This design was run with modified .lib files in place of the original ASAP7 PDK's. Gate delays, capacitances and power were changed (see the excerpt below), so these are not the results of the original ASAP7. The PDK's .lef, .gds and wire RC files are unchanged.

## src/rtl/fifo_write_arbiter_pkg.sv

```systemverilog
// rtl/fifo_write_arbiter_pkg.sv - shared FIFO-side types for the write-port arbiter
package fifoPkg;

  typedef enum logic {ARB_IDLE, ARB_BURST} arbState;

  // A zero beat limit means unlimited bursts; keep the counter at least one bit wide.
  function automatic int beats_width(input int maxburst);
    return (maxburst > 0) ? $clog2(maxburst + 1) : 1;
  endfunction

endpackage

```

## src/rtl/fifo_write_arbiter_rr_pick.sv

```systemverilog
// rtl/fifo_write_arbiter_rr_pick.sv - combinational round-robin picker, first request at or above ptr
module rr_priority_pick #(
  parameter int N = 4,
  localparam int IW = $clog2(N)
) (
  input  logic [N-1:0]  req,
  input  logic [IW-1:0] ptr,
  output logic          valid,
  output logic [IW-1:0] index,
  output logic [N-1:0]  onehot
);

  int j;

  always_comb begin
    valid  = 1'b0;
    index  = '0;
    onehot = '0;
    j      = 0;
    for (int i = 0; i < N; i++) begin
      j = int'(ptr) + i;
      if (j >= N) j = j - N;
      if (!valid && req[j]) begin
        valid     = 1'b1;
        index     = IW'(j);
        onehot[j] = 1'b1;
      end
    end
  end

endmodule

```

## src/rtl/fifo_write_arbiter.sv

```systemverilog
// rtl/fifo_write_arbiter.sv - round-robin burst arbiter sharing one FIFO write port
module fifo_write_arbiter
  import fifoPkg::*;
#(
  parameter int CLIENTS  = 4,
  parameter int WIDTH    = 32,
  parameter int MAXBURST = 8
) (
  input  logic               clk,
  input  logic               reset,
  input  logic [CLIENTS-1:0] req,
  input  logic [CLIENTS-1:0] last,
  input  logic [WIDTH-1:0]   data [CLIENTS],
  output logic [CLIENTS-1:0] ack,
  output logic [CLIENTS-1:0] grant,
  output logic               busy,
  input  logic               fifo_full,
  output logic               fifo_write,
  output logic [WIDTH-1:0]   fifo_datain
);

  localparam int IW = $clog2(CLIENTS);
  localparam int BW = beats_width(MAXBURST);
  localparam logic [BW-1:0] BEAT_LIMIT = BW'(MAXBURST);
  localparam logic [IW-1:0] LAST_IDX   = IW'(CLIENTS - 1);

  arbState state, state_next;
  logic [IW-1:0] owner;
  logic [IW-1:0] rr_ptr;
  logic [BW-1:0] beats;

  logic               pick_valid;
  logic [IW-1:0]      pick_index;
  logic [CLIENTS-1:0] pick_onehot;
  logic               beat;
  logic               burst_done;

  rr_priority_pick #(.N(CLIENTS)) u_pick (
    .req    (req),
    .ptr    (rr_ptr),
    .valid  (pick_valid),
    .index  (pick_index),
    .onehot (pick_onehot)
  );

  // Reset gates the beat combinationally so an abandoned burst never leaks a word.
  assign beat = (state == ARB_BURST) && req[owner] && !fifo_full && !reset;

  always_comb begin
    burst_done = 1'b0;
    if (state == ARB_BURST) begin
      if (!req[owner])
        burst_done = 1'b1;
      else if (beat && last[owner])
        burst_done = 1'b1;
      else if (beat && (MAXBURST != 0) && ((beats + 1'b1) == BEAT_LIMIT))
        burst_done = 1'b1;
    end
  end

  always_ff @(posedge clk) begin
    if (reset) state <= ARB_IDLE;
    else       state <= state_next;
  end

  always_comb begin
    state_next = state;
    case (state)
      ARB_IDLE:  if (pick_valid) state_next = ARB_BURST;
      ARB_BURST: if (burst_done) state_next = ARB_IDLE;
      default:   state_next = ARB_IDLE;
    endcase
  end

  always_ff @(posedge clk) begin
    if (reset) begin
      owner  <= '0;
      rr_ptr <= '0;
      beats  <= '0;
      grant  <= '0;
      busy   <= 1'b0;
    end else begin
      case (state)
        ARB_IDLE: begin
          if (pick_valid) begin
            owner <= pick_index;
            grant <= pick_onehot;
            beats <= '0;
            busy  <= 1'b1;
          end
        end
        ARB_BURST: begin
          if (beat) beats <= beats + 1'b1;
          if (burst_done) begin
            grant  <= '0;
            busy   <= 1'b0;
            rr_ptr <= (owner == LAST_IDX) ? '0 : owner + 1'b1;
          end
        end
        default: ;
      endcase
    end
  end

  always_comb begin
    ack         = '0;
    fifo_write  = beat;
    fifo_datain = '0;
    if (beat) ack[owner] = 1'b1;
    if ((state == ARB_BURST) && !reset) fifo_datain = data[owner];
  end

endmodule

```

## config.mk

```make
export PLATFORM = asap7
export DESIGN_NAME = fifo_write_arbiter
export DESIGN_NICKNAME = d
export VERILOG_FILES = /design/src/rtl/fifo_write_arbiter_pkg.sv /design/src/rtl/fifo_write_arbiter_rr_pick.sv /design/src/rtl/fifo_write_arbiter.sv
export SDC_FILE = /design/constraint.sdc
export NUM_CORES = 1
export LEC_CHECK = 0
export BUFFER_PORTS_ARGS = -buffer_cell BUFx2_ASAP7_75t_R
export CELL_PAD_IN_SITES_DETAIL_PLACEMENT = 0
export CELL_PAD_IN_SITES_GLOBAL_PLACEMENT = 1
export CORE_UTILIZATION = 33
export CORNER = TC
export DETAILED_ROUTE_END_ITERATION = 6
export GPL_TIMING_DRIVEN = 0
export PLACE_DENSITY = 0.92
export SETUP_SLACK_MARGIN = 5.0
export SKIP_LAST_GASP = 1
export SLEW_MARGIN = 30
export SYNTH_ARGS = -nofsm -noshare
export SYNTH_HDL_FRONTEND = slang
export SYNTH_SLANG_ARGS = --single-unit
export TC_NLDM_LIB_FILES = /design/modified/asap7sc7p5t_AO_RVT_TT_nldm_211120.lib /design/modified/asap7sc7p5t_INVBUF_RVT_TT_nldm_220122.lib /design/modified/asap7sc7p5t_OA_RVT_TT_nldm_211120.lib /design/modified/asap7sc7p5t_SIMPLE_RVT_TT_nldm_211120.lib /design/modified/asap7sc7p5t_SEQ_RVT_TT_nldm_220123.lib
export TNS_END_PERCENT = 1
```

## constraint.sdc

```tcl
# times in ps, capacitances in fF
create_clock -name clk -period 1110 [get_ports clk]
set_input_delay 55.5 -clock clk [delete_from_list [all_inputs] [get_ports clk]]
set_output_delay 55.5 -clock clk [all_outputs]
set_load 10 [all_outputs]
```

## asap7_excerpts/config.mk

```make
# Excerpt of asap7/config.mk
# The design's config.mk overrides what is set with ?=.
export DONT_USE_CELLS          = *x1p*_ASAP7* *xp*_ASAP7*
export DONT_USE_CELLS          += SDF* ICG*
export IO_PLACER_H             ?= M4
export IO_PLACER_V             ?= M5
export PLACE_DENSITY ?= 0.60
export MIN_ROUTING_LAYER       ?= M2
export MIN_CLK_ROUTING_LAYER   ?= M4
export MAX_ROUTING_LAYER       ?= M7
```

## asap7_excerpts/tech.lef

```lef
# Excerpt of asap7/lef/asap7_tech_1x_201209.lef
LAYER M1
  TYPE ROUTING ;
  DIRECTION VERTICAL ;
  PITCH 0.036 ;
  WIDTH 0.018 ;
END M1
LAYER M2
  TYPE ROUTING ;
  DIRECTION HORIZONTAL ;
  WIDTH 0.018 ;
  PITCH 0.045 0.036 ;
END M2
LAYER M3
  TYPE ROUTING ;
  DIRECTION VERTICAL ;
  PITCH 0.036 ;
  WIDTH 0.018 ;
END M3
LAYER M4
  TYPE ROUTING ;
  DIRECTION HORIZONTAL ;
  PITCH 0.048 ;
  WIDTH 0.024 ;
END M4
LAYER M5
  TYPE ROUTING ;
  DIRECTION VERTICAL ;
  PITCH 0.048 ;
  WIDTH 0.024 ;
END M5
LAYER M6
  TYPE ROUTING ;
  DIRECTION HORIZONTAL ;
  PITCH 0.064 ;
  WIDTH 0.032 ;
END M6
LAYER M7
  TYPE ROUTING ;
  DIRECTION VERTICAL ;
  PITCH 0.064 ;
  WIDTH 0.032 ;
  TYPE ROUTING ;
  DIRECTION VERTICAL ;
END M7
# Excerpt of asap7/lef/asap7sc7p5t_28_R_1x_220121a.lef
SITE asap7sc7p5t
  CLASS CORE ;
  SIZE 0.054 BY 0.270 ;
END asap7sc7p5t
```

## asap7_excerpts/setRC.tcl

```tcl
# Excerpt of asap7/setRC.tcl
# kohm/um and fF/um, for estimates until the routed wires are extracted.
set_layer_rc -layer M2 -resistance 4.62311E-02 -capacitance 1.84542E-01
set_layer_rc -layer M3 -resistance 3.63251E-02 -capacitance 1.53955E-01
set_layer_rc -layer M4 -resistance 2.03083E-02 -capacitance 1.89434E-01
set_layer_rc -layer M5 -resistance 1.93005E-02 -capacitance 1.71593E-01
set_layer_rc -layer M6 -resistance 1.18619E-02 -capacitance 1.76146E-01
set_layer_rc -layer M7 -resistance 1.25311E-02 -capacitance 1.47030E-01
set_wire_rc -signal -resistance 3.23151E-02 -capacitance 1.73323E-01
set_wire_rc -clock -resistance 5.13971E-02 -capacitance 1.44549E-01
```

## asap7_excerpts/modified/cells.lib

```liberty
/* modified .lib: these are not the original PDK's values */
/* An excerpt, not the whole library; the values are the modified ones that the flow read. It holds,
   for a selection of cell families, the type with the most instances after synthesis of run 1. Some
   cells of the worst setup path after layout of run 1 are included. Some of that path's arcs have
   their delay table, with only the index points near the path's slews and loads. Of an arc's
   conditions, only those that set its delay on the path are kept. The other tables are samples, cut
   to their first index points. All files have the units and conditions of the first. Other cells,
   attributes and tables are omitted. */
/* /design/modified/asap7sc7p5t_AO_RVT_TT_nldm_211120.lib (modified) */
library (asap7sc7p5t_AO_RVT_TT_nldm_211120) {
  delay_model : table_lookup;
  capacitive_load_unit (1,ff);
  leakage_power_unit : "1pW";
  time_unit : "1ps";
  voltage_unit : "1V";
  nom_voltage : 0.7;
  lu_table_template (delay_template_7x7_x1) {
    variable_1 : input_net_transition;
    variable_2 : total_output_net_capacitance;
  }
  power_lut_template (power_template_7x7_x1) {
    variable_1 : input_transition_time;
    variable_2 : total_output_net_capacitance;
  }
  cell (AO21x1_ASAP7_75t_R) {
    area : 0.08748;
    leakage_power () {
      value : 100.706;
    }
    pin (Y) {
      direction : output;
      function : "(A1 * A2) + (B)";
      timing () {
        related_pin : "A1";
        timing_sense : positive_unate;
        timing_type : combinational;
        cell_fall (delay_template_7x7_x1) {
          index_1 ("10, 20, 40");
          index_2 ("0.72, 1.44, 2.88");
          values ( \
            "39.7968, 45.5152, 55.4205", \
            "45.9233, 51.6195, 61.5307", \
            "56.2488, 62.1391, 72.1849" \
          );
        }
      }
      internal_power () {
        related_pin : "B";
        when : "(!A1 * !A2)";
        rise_power (power_template_7x7_x1) {
          index_1 ("5, 10, 20");
          index_2 ("0.72, 1.44, 2.88");
          values ( \
            "0.0737826, 0.076742, 0.0791648", \
            "0.0707458, 0.073538, 0.0760499", \
            "0.0677703, 0.0701236, 0.0732935" \
          );
        }
      }
    }
    pin (A1) {
      direction : input;
      capacitance : 0.489302;
    }
    pin (A2) {
      direction : input;
      capacitance : 0.501618;
    }
    pin (B) {
      direction : input;
      capacitance : 0.502249;
    }
  }
}
/* /design/modified/asap7sc7p5t_INVBUF_RVT_TT_nldm_220122.lib (modified) */
library (asap7sc7p5t_INVBUF_RVT_TT_nldm_211120) {
  lu_table_template (delay_template_7x7_x1) {
    variable_1 : input_net_transition;
    variable_2 : total_output_net_capacitance;
  }
  cell (BUFx2_ASAP7_75t_R) {
    area : 0.0729;
    leakage_power () {
      value : 115.962;
    }
    pin (Y) {
      direction : output;
      function : "A";
      timing () {
        related_pin : "A";
        timing_sense : positive_unate;
        timing_type : combinational;
        cell_fall (delay_template_7x7_x1) {
          index_1 ("10, 20, 40, 80");
          index_2 ("5.76, 11.52");
          values ( \
            "29.3427, 39.3118", \
            "32.976, 43.0501", \
            "39.8669, 49.8761", \
            "49.5438, 59.6611" \
          );
        }
      }
    }
    pin (A) {
      direction : input;
      capacitance : 0.678534;
    }
  }
  cell (INVx1_ASAP7_75t_R) {
    area : 0.04374;
    leakage_power () {
      value : 74.1803;
    }
    pin (Y) {
      direction : output;
      function : "!A";
      timing () {
        related_pin : "A";
        timing_sense : negative_unate;
        timing_type : combinational;
        cell_fall (delay_template_7x7_x1) {
          index_1 ("20, 40");
          index_2 ("1.44, 2.88");
          values ( \
            "17.9216, 24.6583", \
            "23.8823, 32.9415" \
          );
        }
      }
    }
    pin (A) {
      direction : input;
      capacitance : 0.619928;
    }
  }
}
/* /design/modified/asap7sc7p5t_OA_RVT_TT_nldm_211120.lib (modified) */
library (asap7sc7p5t_OA_RVT_TT_nldm_211120) {
  lu_table_template (delay_template_7x7_x1) {
    variable_1 : input_net_transition;
    variable_2 : total_output_net_capacitance;
  }
  power_lut_template (power_template_7x7_x1) {
    variable_1 : input_transition_time;
    variable_2 : total_output_net_capacitance;
  }
  cell (OA211x2_ASAP7_75t_R) {
    area : 0.11664;
    leakage_power () {
      value : 112.497;
    }
    pin (Y) {
      direction : output;
      function : "(A1 * B * C) + (A2 * B * C)";
      timing () {
        related_pin : "B";
        timing_sense : positive_unate;
        timing_type : combinational;
        when : "(A1 * A2 * C)";
        cell_fall (delay_template_7x7_x1) {
          index_1 ("10, 20, 40");
          index_2 ("1.44, 2.88, 5.76");
          values ( \
            "72.1974, 80.1211, 92.6459", \
            "78.6662, 86.5516, 99.1613", \
            "93.5465, 101.328, 114.037" \
          );
        }
      }
      internal_power () {
        related_pin : "C";
        when : "(!A1 * A2 * B)";
        rise_power (power_template_7x7_x1) {
          index_1 ("5, 10");
          index_2 ("1.44, 2.88");
          values ( \
            "0.200696, 0.207288", \
            "0.198594, 0.205335" \
          );
        }
      }
    }
    pin (A1) {
      direction : input;
      capacitance : 0.502735;
    }
    pin (A2) {
      direction : input;
      capacitance : 0.532415;
    }
    pin (B) {
      direction : input;
      capacitance : 0.405626;
    }
    pin (C) {
      direction : input;
      capacitance : 0.416588;
    }
  }
}
/* /design/modified/asap7sc7p5t_SIMPLE_RVT_TT_nldm_211120.lib (modified) */
library (asap7sc7p5t_SIMPLE_RVT_TT_nldm_211120) {
  lu_table_template (delay_template_7x7_x1) {
    variable_1 : input_net_transition;
    variable_2 : total_output_net_capacitance;
  }
  power_lut_template (power_template_7x7_x1) {
    variable_1 : input_transition_time;
    variable_2 : total_output_net_capacitance;
  }
  cell (AND2x2_ASAP7_75t_R) {
    area : 0.08748;
    leakage_power () {
      value : 157.275;
    }
    pin (Y) {
      direction : output;
      function : "(A * B)";
      timing () {
        related_pin : "A";
        timing_sense : positive_unate;
        timing_type : combinational;
        cell_rise (delay_template_7x7_x1) {
          index_1 ("5, 10, 20");
          index_2 ("1.44, 2.88, 5.76");
          values ( \
            "25.1156, 29.7469, 37.7934", \
            "26.6812, 31.2986, 39.376", \
            "29.665, 34.2744, 42.3313" \
          );
        }
      }
      internal_power () {
        related_pin : "B";
        rise_power (power_template_7x7_x1) {
          index_1 ("5, 10");
          index_2 ("1.44, 2.88");
          values ( \
            "0.133074, 0.139098", \
            "0.130503, 0.136462" \
          );
        }
      }
    }
    pin (A) {
      direction : input;
      capacitance : 0.541325;
    }
    pin (B) {
      direction : input;
      capacitance : 0.589481;
    }
  }
  cell (NAND2x1_ASAP7_75t_R) {
    area : 0.08748;
    leakage_power () {
      value : 65.6896;
    }
    pin (Y) {
      direction : output;
      function : "(!A) + (!B)";
      timing () {
        related_pin : "A";
        timing_sense : negative_unate;
        timing_type : combinational;
        cell_rise (delay_template_7x7_x1) {
          index_1 ("5, 10");
          index_2 ("0.72, 1.44, 2.88");
          values ( \
            "14.4242, 18.5444, 26.5807", \
            "16.8086, 21.0641, 29.0735" \
          );
        }
      }
    }
    pin (A) {
      direction : input;
      capacitance : 1.0793;
    }
    pin (B) {
      direction : input;
      capacitance : 1.07946;
    }
  }
  cell (NOR2x1_ASAP7_75t_R) {
    area : 0.08748;
    leakage_power () {
      value : 109.144;
    }
    pin (Y) {
      direction : output;
      function : "(!A * !B)";
      timing () {
        related_pin : "A";
        timing_sense : negative_unate;
        timing_type : combinational;
        cell_rise (delay_template_7x7_x1) {
          index_1 ("5, 10");
          index_2 ("0.72, 1.44");
          values ( \
            "9.78094, 12.7377", \
            "11.3655, 14.3456" \
          );
        }
      }
    }
    pin (A) {
      direction : input;
      capacitance : 0.961306;
    }
    pin (B) {
      direction : input;
      capacitance : 0.976493;
    }
  }
  cell (OR2x2_ASAP7_75t_R) {
    area : 0.08748;
    leakage_power () {
      value : 112.639;
    }
    pin (Y) {
      direction : output;
      function : "(A) + (B)";
      timing () {
        related_pin : "B";
        timing_sense : positive_unate;
        timing_type : combinational;
        cell_fall (delay_template_7x7_x1) {
          index_1 ("10, 20");
          index_2 ("1.44, 2.88");
          values ( \
            "35.1841, 40.1829", \
            "39.8897, 44.8893" \
          );
        }
      }
    }
    pin (A) {
      direction : input;
      capacitance : 0.430709;
    }
    pin (B) {
      direction : input;
      capacitance : 0.442649;
    }
  }
  cell (XNOR2x2_ASAP7_75t_R) {
    area : 0.16038;
    leakage_power () {
      value : 227.076;
    }
    pin (Y) {
      direction : output;
      function : "(A * B) + (!A * !B)";
      timing () {
        related_pin : "A";
        timing_sense : positive_unate;
        timing_type : combinational;
        when : "B";
        cell_rise (delay_template_7x7_x1) {
          index_1 ("5, 10, 20");
          index_2 ("1.44, 2.88, 5.76");
          values ( \
            "29.0473, 33.9495, 42.368", \
            "30.5789, 35.4804, 43.9006", \
            "33.5609, 38.4462, 46.8351" \
          );
        }
      }
    }
    pin (A) {
      direction : input;
      capacitance : 0.914296;
    }
    pin (B) {
      direction : input;
      capacitance : 0.883927;
    }
  }
}
/* /design/modified/asap7sc7p5t_SEQ_RVT_TT_nldm_220123.lib (modified) */
library (asap7sc7p5t_SEQ_RVT_TT_nldm_220123) {
  lu_table_template (delay_template_7x7) {
    variable_1 : input_net_transition;
    variable_2 : total_output_net_capacitance;
  }
  cell (DFFHQNx1_ASAP7_75t_R) {
    area : 0.2916;
    leakage_power () {
      value : 337.713;
    }
    pin (QN) {
      direction : output;
      function : "IQN";
      timing () {
        related_pin : "CLK";
        timing_sense : non_unate;
        timing_type : rising_edge;
        cell_rise (delay_template_7x7) {
          index_1 ("10, 20, 40, 80");
          index_2 ("5.76, 11.52");
          values ( \
            "97.1537, 127.879", \
            "101.392, 132.116", \
            "108.417, 139.16", \
            "118.086, 148.821" \
          );
        }
      }
    }
    pin (CLK) {
      direction : input;
      capacitance : 0.488978;
    }
    pin (D) {
      direction : input;
      capacitance : 0.575587;
    }
    ff (IQN,IQNN) {
      clocked_on : "CLK";
      next_state : "!D";
    }
  }
}
```

The following results are with the modified .lib, not the original.
Use of the excerpt's cells after synthesis of run 1

Instances and area:

| cell type                     | number | area of all instances (um^2) |
|---|---|---|
| AO21x1                        | 77     | 6.736 |
| AND2x2                        | 71     | 6.211 |
| OA211x2                       | 45     | 5.249 |
| OR2x2                         | 34     | 2.974 |
| BUFx2                         | 30     | 2.187 |
| INVx1                         | 18     | 0.787 |
| DFFHQNx1                      | 14     | 4.082 |
| NOR2x1                        | 7      | 0.612 |
| NAND2x1                       | 5      | 0.437 |
| XNOR2x2                       | 1      | 0.160 |
| types not in the excerpt (16) | 53     | 5.686 |
| total                         | 355    | 35.123 |

Worst setup path after layout of run 1, arc by arc

With extracted wires. A load is pins plus wire; the timer also models wire resistance, so a delay can differ from the table's value at that load.

Kind: register to output
Launch clock arrival: 44.7 ps

Arc by arc:

| cell type | timing arc | transitions | input wire delay (ps) | slew at the input (ps) | fanout | load (fF) | arc delay (ps) |
|---|---|---|---|---|---|---|---|
| DFFHQNx1  | CLK->QN    | rise->rise  | 0.0                   | 26.3                   | 5      | 6.32      | 106.3 |
| BUFx4f    | A->Y       | rise->rise  | 0.7                   | 87.5                   | 10     | 7.58      | 40.5 |
| INVx1     | A->Y       | rise->fall  | 1.5                   | 24.5                   | 3      | 2.14      | 22.7 |
| BUFx2     | A->Y       | fall->fall  | 0.1                   | 27.1                   | 10     | 6.93      | 36.8 |
| BUFx2     | A->Y       | fall->fall  | 0.5                   | 30.7                   | 10     | 6.52      | 37.3 |
| AO21x1    | A1->Y      | fall->fall  | 1.2                   | 29.4                   | 1      | 0.52      | 49.2 |
| OR2x2     | B->Y       | fall->fall  | 0.0                   | 16.6                   | 1      | 0.53      | 35.1 |
| OA211x2   | B->Y       | fall->fall  | 0.0                   | 12.1                   | 1      | 1.23      | 72.4 |
| BUFx2     | A->Y       | fall->fall  | 0.2                   | 28.5                   | 1      | 10.37     | 43.2 |

Arrival: 493.7 ps
Required time: 1054.5 ps
Slack: 560.8 ps

The following results are with the modified .lib, not the original.
==> qor.yml, run 1 <==
fmax_mhz: 1820
arrival_ps: 494
syn_area_per_cell_sq_um: 0.0989
synth_warnings: 1
crit_slowest_cell: "DFFHQNx1"
drc: 0
worst-path-max-fanout: 10
fin_ws_ps: 561
cts-htree-levels: 1
wl_m2_microns: 390
syn_nets: 494
synth_flop_cell: "DFFHQNx1"
cts_buffer_depth: 2
path_class: "reg -> out"
syn_inst: 355
netlist_area_sq_um: 35.1
yosysSeqAreaShare: 0.116
synth_area_leaders: "AO21x1 (19%), AND2x2 (18%), OA211x2 (15%), DFFHQNx1 (12%), OR2x2 (8.5%)"
synth.most_common_cell: "AO21x1"
finalHoldViolCount: 0
path_common_cell: "BUFx2"
grt_max_degree: 11
setup_viol: 0
path_cells: "BUFx4f -> INVx1 -> BUFx2 -> BUFx2 -> AO21x1 -> OR2x2 -> OA211x2 -> BUFx2"
io_pins: 181
root_buffer: "BUFx2"
timing.max_cap.violations: 0
holdWs_ps: 62.0
track_usage: 0.0915
end_kind: "output port"
setup_tns_ps: 0
ys_seq_elements: 14
status: "complete, no violations"
period_needed_ps: 549
worstMarginPinSlew_ps: 87.5
finalPower_mw: 0.0879
final.setup_skew_ps: 3.62
drt-pass1-iter-count: 4
drt-initial-drc-count: 167
yosysTopAreaCellShare: 0.192
clkSinkCount: 14
synth.largest_area_cell: "AO21x1"
post-dp-hpwl_microns: 1000
clk_latency_ps: 45
cts_tree: "built"
power.density_nw_per_um2: 1740
ant_nets: 0
io_buffers: 180
cts_setup_buffers: 0
path_clk_slew_ps: 26
critical_path_buf_inv_count: 5
numCtsBuffers: 3
relSlewSlack: 0.726
wl_per_cell_microns: 1.91
cp_top_family: "buffers and inverters"
dp_slack_ps: 615
final_max_slew_viol_count: 0
wl_microns: 1170
period_share: 0.495
grt_pass1_wl_microns: 1810
synth_cell_types: 26
synthTopCellsByCount: "AO21x1 (77), AND2x2 (71), OA211x2 (45)"
grt_pass1_vias: 3889
irDropWorstVdd_mv: 0.736
via_per_inst: 6.32
n_antenna_cell: 0
rsz0062_at_grt: "no"
post_cts_resized: 0
coreArea_sq_um: 102
place.gp.congestion: 0.548
route.m3.wl_microns: 502
die_w_microns: 12.3
start_kind: "flip-flop"
crit_path_max_incr_delay_ps: 106
required_ps: 1055
dieHeight_microns: 12.3
start_util: 0.343
vias: 3868
nNetsFinal: 679
die_area_sq_um: 152
grt.overflow.total: 0
layout-drive-gt1-share: 0.703
final_core_util: 0.494
hold_class: "in -> reg"
synthArstFlopShare: 0
postCtsHoldBufs: 0
route.m4.wl_microns: 193
area_growth_pct: 44.1
fp-row-count: 37
leakagePower_nw: 42.4
per-stage QoR:
step | instance area, sq um | std cells
global route | 50.6 | 612
finish | 50.6 | 612
global placement | 50.4 | 609
detailed placement | 50.4 | 609
CTS | 50.6 | 612
floorplan | 35.1 | 355
worst paths after layout:
check | startpoint | end | slack, ps | cells past startpoint
setup / recovery | owner[1] | fifo_datain[22] | 561 | 8
hold / removal | reset | owner[1] | 62 | 3
setup reg to reg | owner[0] | grant[3] | 629 | 6
hold reg to reg | beats[0] | beats[0] | 105 | 2
flip-flops by register name, summed over array words and instances (netlist names):
register / cells
busy: 1
grant: 4
beats: 4
rr_ptr: 2
state: 1
owner: 2
per-layer routing:
metal	track usage	share of wire
M5	0.0369	0.068
M6	0	0
M2	0.179	0.33
M4	0.0690	0.17
M3	0.168	0.43
M7	0	0
cell type report:
cell class	count	area [sq um]
plain buffers	35	2.65
clock buffers	3	0.219
fillers	611	51.9
inverters	21	0.991
multi-input cells	285	27.4
flip-flops and latches	14	4.08
well taps	74	2.16
repair buffers	180	13.1
worst min-delay path: stages:
cell and delay [ps]:
BUFx2 15, BUFx2 30, AOI21x1 23
placed cells by master (no fill, tap or decap):
cell type / instances
BUFx2: 213
AO21x1: 77
AND2x2: 71
OA211x2: 45
OR2x2: 34
INVx1: 18
DFFHQNx1: 14
NOR2x1: 7
AND3x1: 6
OR4x1: 6
OA21x2: 6
AO32x1: 6
NAND2x1: 5
BUFx3: 4
OR3x1: 4
OAI21x1: 4
AOI21x1: 4
AO22x1: 3
INVx2: 2
AO221x1: 2
AOI211x1: 2
BUFx4f: 1
INVx4: 1
XNOR2x2: 1
AND4x1: 1
OAI22x1: 1
power by group:
part | total (mW) | internal (mW) | leakage [nW] | switching (mW)
combinational | 0.0669 | 0.0288 | 37.6 | 0.0380
sequential | 0.0143 | 0.0132 | 4.60 | 0.00108
clock | 0.00670 | 0.00196 | 0.174 | 0.00474
kinds of logic (layout without fill, tap and decap cells):
family | after synthesis | after routing | share of synthesized area
buffers and inverters | 56 | 239 | 0.104
xor gates and xnor gates | 1 | 1 | 0.00457
AOI/OAI and AO/OA | 150 | 150 | 0.439
DFF | 14 | 14 | 0.116
and+or+nand+nor | 134 | 134 | 0.337
No activity file was read; power rests on OpenSTA's default activity.
==> run 2, diff against run 1 <==
- CORE_UTILIZATION: 33 -> 31
- PLACE_DENSITY: 0.92 -> 0.88
- clock period: 1110 -> 534 ps (I/O delays scaled with it)
The following results are with the modified .lib, not the original.
==> qor.yml, run 2 (synthesis results as in run 1) <==
post_cts_resized: 0
mostFrequentLayoutCells: "BUFx2 (213), AO21x1 (77), AND2x2 (71)"
finalHoldViolCount: 0
clk_latency_ps: 46
layout-drive-gt1-share: 0.704
start_kind: "flip-flop"
reg2reg_depth: 6
path_class: "reg -> out"
grt.overflow.total: 0
start_util: 0.315
n_antenna_cell: 0
timing.max_cap.violations: 0
numCtsBuffers: 3
nFillCells: 622
drc: 0
finalPower_mw: 0.184
rsz0062_at_grt: "no"
crit_path_max_incr_delay_ps: 100
leakagePower_nw: 42.5
required_ps: 507
worst-path-max-fanout: 10
period_share: 0.951
dieHeight_microns: 12.6
power.density_nw_per_um2: 3620
drt-pass1-iter-count: 4
via_per_inst: 6.39
p_comb_frac: 0.759
area_growth_pct: 44.5
track_usage: 0.0862
irDropWorstVdd_mv: 1.34
end_kind: "output port"
io_buffers: 180
crit_slowest_cell: "DFFHQNx2"
fmax_mhz: 1970
clkSinkCount: 14
hold_class: "in -> reg"
place.gp.congestion: 0.568
sequentialPowerShare: 0.162
wl_per_cell_microns: 1.90
regToRegSetupSlack_ps: 60
relSlewSlack: 0.714
cts_setup_buffers: 0
cts_tree: "built"
setup_tns_ps: 0
final_max_slew_viol_count: 0
wl_microns: 1170
nNetsFinal: 679
grt_max_degree: 11
vias: 3936
worstMarginPinSlew_ps: 91.4
arrival_ps: 481
final_common_cell: "BUFx2"
path_cells: "BUFx4f -> INVx1 -> BUFx2 -> BUFx2 -> AO21x1 -> OR2x2 -> OA211x2 -> BUFx2"
p_sw_mw: 0.0920
ant_nets: 0
post-dp-hpwl_microns: 1010
path_clk_slew_ps: 27
postCtsHoldBufs: 0
cts_buffer_depth: 2
setup_viol: 0
coreArea_sq_um: 111
status: "complete, no violations"
cts-htree-levels: 1
drt-initial-drc-count: 51
io_pins: 181
fp-row-count: 39
grt_pass1_vias: 4063
grt_pass1_wl_microns: 1840
period_needed_ps: 508
largest_registers: "beats x4, grant x4"
p_sw_frac: 0.501
final.setup_skew_ps: 3.27
worstHoldPathCells: 3
internal_power_mw: 0.0915
path_common_cell: "BUFx2"
die_area_sq_um: 160
clkPwrFrac: 0.079
root_buffer: "BUFx2"
die_w_microns: 12.6
[run 2: cell types whose count changed in the layout (fill, tap and decap cells not counted)]
cell	previous run	this run
DFFHQNx1	14	13
DFFHQNx2	0	1
[run 2: final timing paths]
path | from | endpoint
worst max-delay path | owner[1] | fifo_datain[24]
worst min-delay path | reset | owner[1]
worst max register to register | owner[0] | grant[3]
worst min register to register | beats[0] | beats[0]
[run 2: power by group through the flow]
stage | Sequential [mW] | Combinational [mW] | Clock, mW
floorplan | 0.0305 | 0.109 | 0
global placement | 0.0306 | 0.138 | 0
detailed placement | 0.0307 | 0.139 | 0
CTS | 0.0297 | 0.140 | 0.0146
global route | 0.0299 | 0.146 | 0.0156
finish | 0.0297 | 0.139 | 0.0145
[run 2: area by class of cell]
| cell class | count | area, sq um | share of cell area |
|---|---|---|---|
| inverters | 21 | 0.991 | 0.0195 |
| repair buffers | 180 | 13.1 | 0.259 |
| well taps | 78 | 2.27 | 0.0448 |
| multi-input cells | 285 | 27.4 | 0.540 |
| flip-flops and latches | 14 | 4.10 | 0.0807 |
| plain buffers | 35 | 2.65 | 0.0523 |
| clock buffers | 3 | 0.219 | 0.00431 |
[run 2: critical path, delay by kind of cell, from the launching register on]
family / cells / cell delay, ps
flops: 1 / 100
buf+inv: 5 / 174
simple gates: 1 / 36
compound gates: 2 / 121
[run 2: stage by stage]
stage / util / hold slack, ps / area, sq um / setup WS [ps] / instances
after floorplan: - / 61.5 / 35.1 / 74.0 / 355
after global placement: 0.453 / 86.9 / 50.5 / 69.3 / 613
after detailed placement: 0.453 / 88.1 / 50.5 / 65.2 / 613
after CTS: 0.455 / 32.5 / 50.7 / 13.2 / 616
final: 0.455 / 31.1 / 50.8 / 26.1 / 616
after global routing: 0.455 / 31.4 / 50.8 / 8.32 / 616
[run 2: layer usage]
layer / part of all wire / track usage / wire length (microns) / vias up
M6: 0 / 0 / 0 / 0
M5: 0.084 / 0.0410 / 98 / 0
M1: - / - / - / 1616
M7: 0 / 0 / 0 / -
M2: 0.33 / 0.164 / 385 / 1935
M3: 0.44 / 0.168 / 521 / 276
M4: 0.14 / 0.0520 / 165 / 109
==> run 3, diff against run 2 <==
- PLACE_DENSITY: 0.88 -> 0.83
The following results are with the modified .lib, not the original.
==> qor.yml, run 3 (synthesis results as in run 1) <==
worstMarginPinSlew_ps: 85.7
leakagePower_nw: 42.7
final.setup_skew_ps: 3.40
drt-initial-drc-count: 65
nNetsFinal: 679
min_from: "reset"
grt_max_degree: 11
rsz0062_at_grt: "no"
fin_cells: 617
clk_latency_ps: 46
crit_path_max_incr_delay_ps: 100
setup_viol: 0
die_w_microns: 12.6
numCtsBuffers: 3
drt-pass1-iter-count: 4
power.density_nw_per_um2: 3700
dp.cells: 613
fmax_mhz: 1960
end_kind: "output port"
cp_top_family: "buffers and inverters"
path_common_cell: "BUFx2"
relSlewSlack: 0.732
critical_path_buf_inv_count: 5
route.m4.wl_microns: 220
post-route-cell-area_sq_um: 50.9
wl_per_cell_microns: 1.97
finalPower_mw: 0.188
final_common_cell: "BUFx2"
path_class: "reg -> out"
place.gp.congestion: 0.578
via_per_inst: 6.30
p_sw_mw: 0.0927
worst-path-max-fanout: 10
die_area_sq_um: 160
irDropWorstVdd_mv: 1.59
setup_tns_ps: 0
r2r_start: "owner[0]"
io_buffers: 180
n_antenna_cell: 0
clkSinkCount: 14
dp_slack_ps: 64.8
reg2reg_depth: 6
dieHeight_microns: 12.6
io_pins: 181
cts_tree: "built"
route.m3.wl_microns: 523
final_core_util: 0.457
crit_slowest_cell: "DFFHQNx2"
layout-drive-gt1-share: 0.705
placed_cell_area_sq_um: 50.5
track_usage: 0.0897
area_growth_pct: 45.0
required_ps: 507
sequentialPowerShare: 0.157
cts-htree-levels: 1
worstHoldPathCells: 3
highest_layer: "M5"
final_max_slew_viol_count: 0
clkPwrFrac: 0.104
start_kind: "flip-flop"
hold_class: "in -> reg"
root_buffer: "BUFx2"
status: "complete, no violations"
wl_microns: 1210
coreArea_sq_um: 111
largest_registers: "beats x4, grant x4"
vias: 3886
fin_ws_ps: 23.4
period_share: 0.956
r2r_end: "grant[1]"
p_sw_frac: 0.492
path_clk_slew_ps: 29
start_util: 0.315
timing.max_cap.violations: 0
holdWs_ps: 28.8
regToRegSetupSlack_ps: 59
post-dp-hpwl_microns: 1050
grt_pass1_wl_microns: 1910
grt_pass1_vias: 3973
mostFrequentLayoutCells: "BUFx2 (213), AO21x1 (77), AND2x2 (71)"
drc: 0
ant_nets: 0
p_comb_frac: 0.739
cts_buffer_depth: 2
wl_m2_microns: 400
holdPathEnd: "owner[1]"
path_cells: "BUFx4f -> INVx1 -> BUFx2 -> BUFx2 -> AO21x1 -> OR2x2 -> OA211x2 -> BUFx2"
internal_power_mw: 0.0958
finalHoldViolCount: 0
arrival_ps: 484
fp-row-count: 39
grt.overflow.total: 0
period_needed_ps: 511
run 3: area by class of cell:
class,count,area (sq um)
Buffer,35,2.65
Clock buffer,4,0.394
Fill cell,655,60.5
Inverter,21,0.991
Multi-Input combinational cell,285,27.4
Sequential cell,14,4.10
Tap cell,78,2.27
Timing Repair Buffer,180,13.1
run 3: worst max path at each step:
stage | startpoint | cells after the start | end | slack [ps]
floorplan | owner[1] | 6 | ack[0] | 74
global placement | owner[0] | 6 | grant[1] | 71
detailed placement | owner[0] | 6 | grant[3] | 65
CTS | owner[1] | 8 | fifo_datain[19] | 12
global route | owner[1] | 8 | fifo_datain[19] | 5
finish | owner[1] | 8 | fifo_datain[19] | 23
run 3: what timing repair did:
item | CTS | global route
setup buffers | 0 | 0
setup endpoints to repair | 0 | 10
hold buffers | 0 | 0
gates resized for setup | 0 | 1
run 3: worst reg2reg max path, delay by kind of cell (launching register included):
family / cells / stage delay, ps
AO/OA/AOI/OAI: 4 / 330
buffers and inverters: 2 / 54
flip-flops: 1 / 92
run 3: layer usage:
| layer | global-route usage | up-vias |
|---|---|---|
| M5 | 0.0296 | 0 |
| M2 | 0.170 | 1892 |
| M4 | 0.0794 | 80 |
| M1 | - | 1617 |
| M6 | 0 | 0 |
| M7 | 0 | - |
| M3 | 0.165 | 297 |
run 3: power by group through the flow:
stage	Sequential, mW	Clock, mW	Combinational, mW
4_1_cts	0.0296	0.0197	0.140
3_3_place_gp	0.0306	0	0.139
3_5_place_dp	0.0307	0	0.139
2_1_floorplan	0.0305	0	0.109
5_1_grt	0.0299	0.0207	0.146
6_report	0.0297	0.0195	0.139
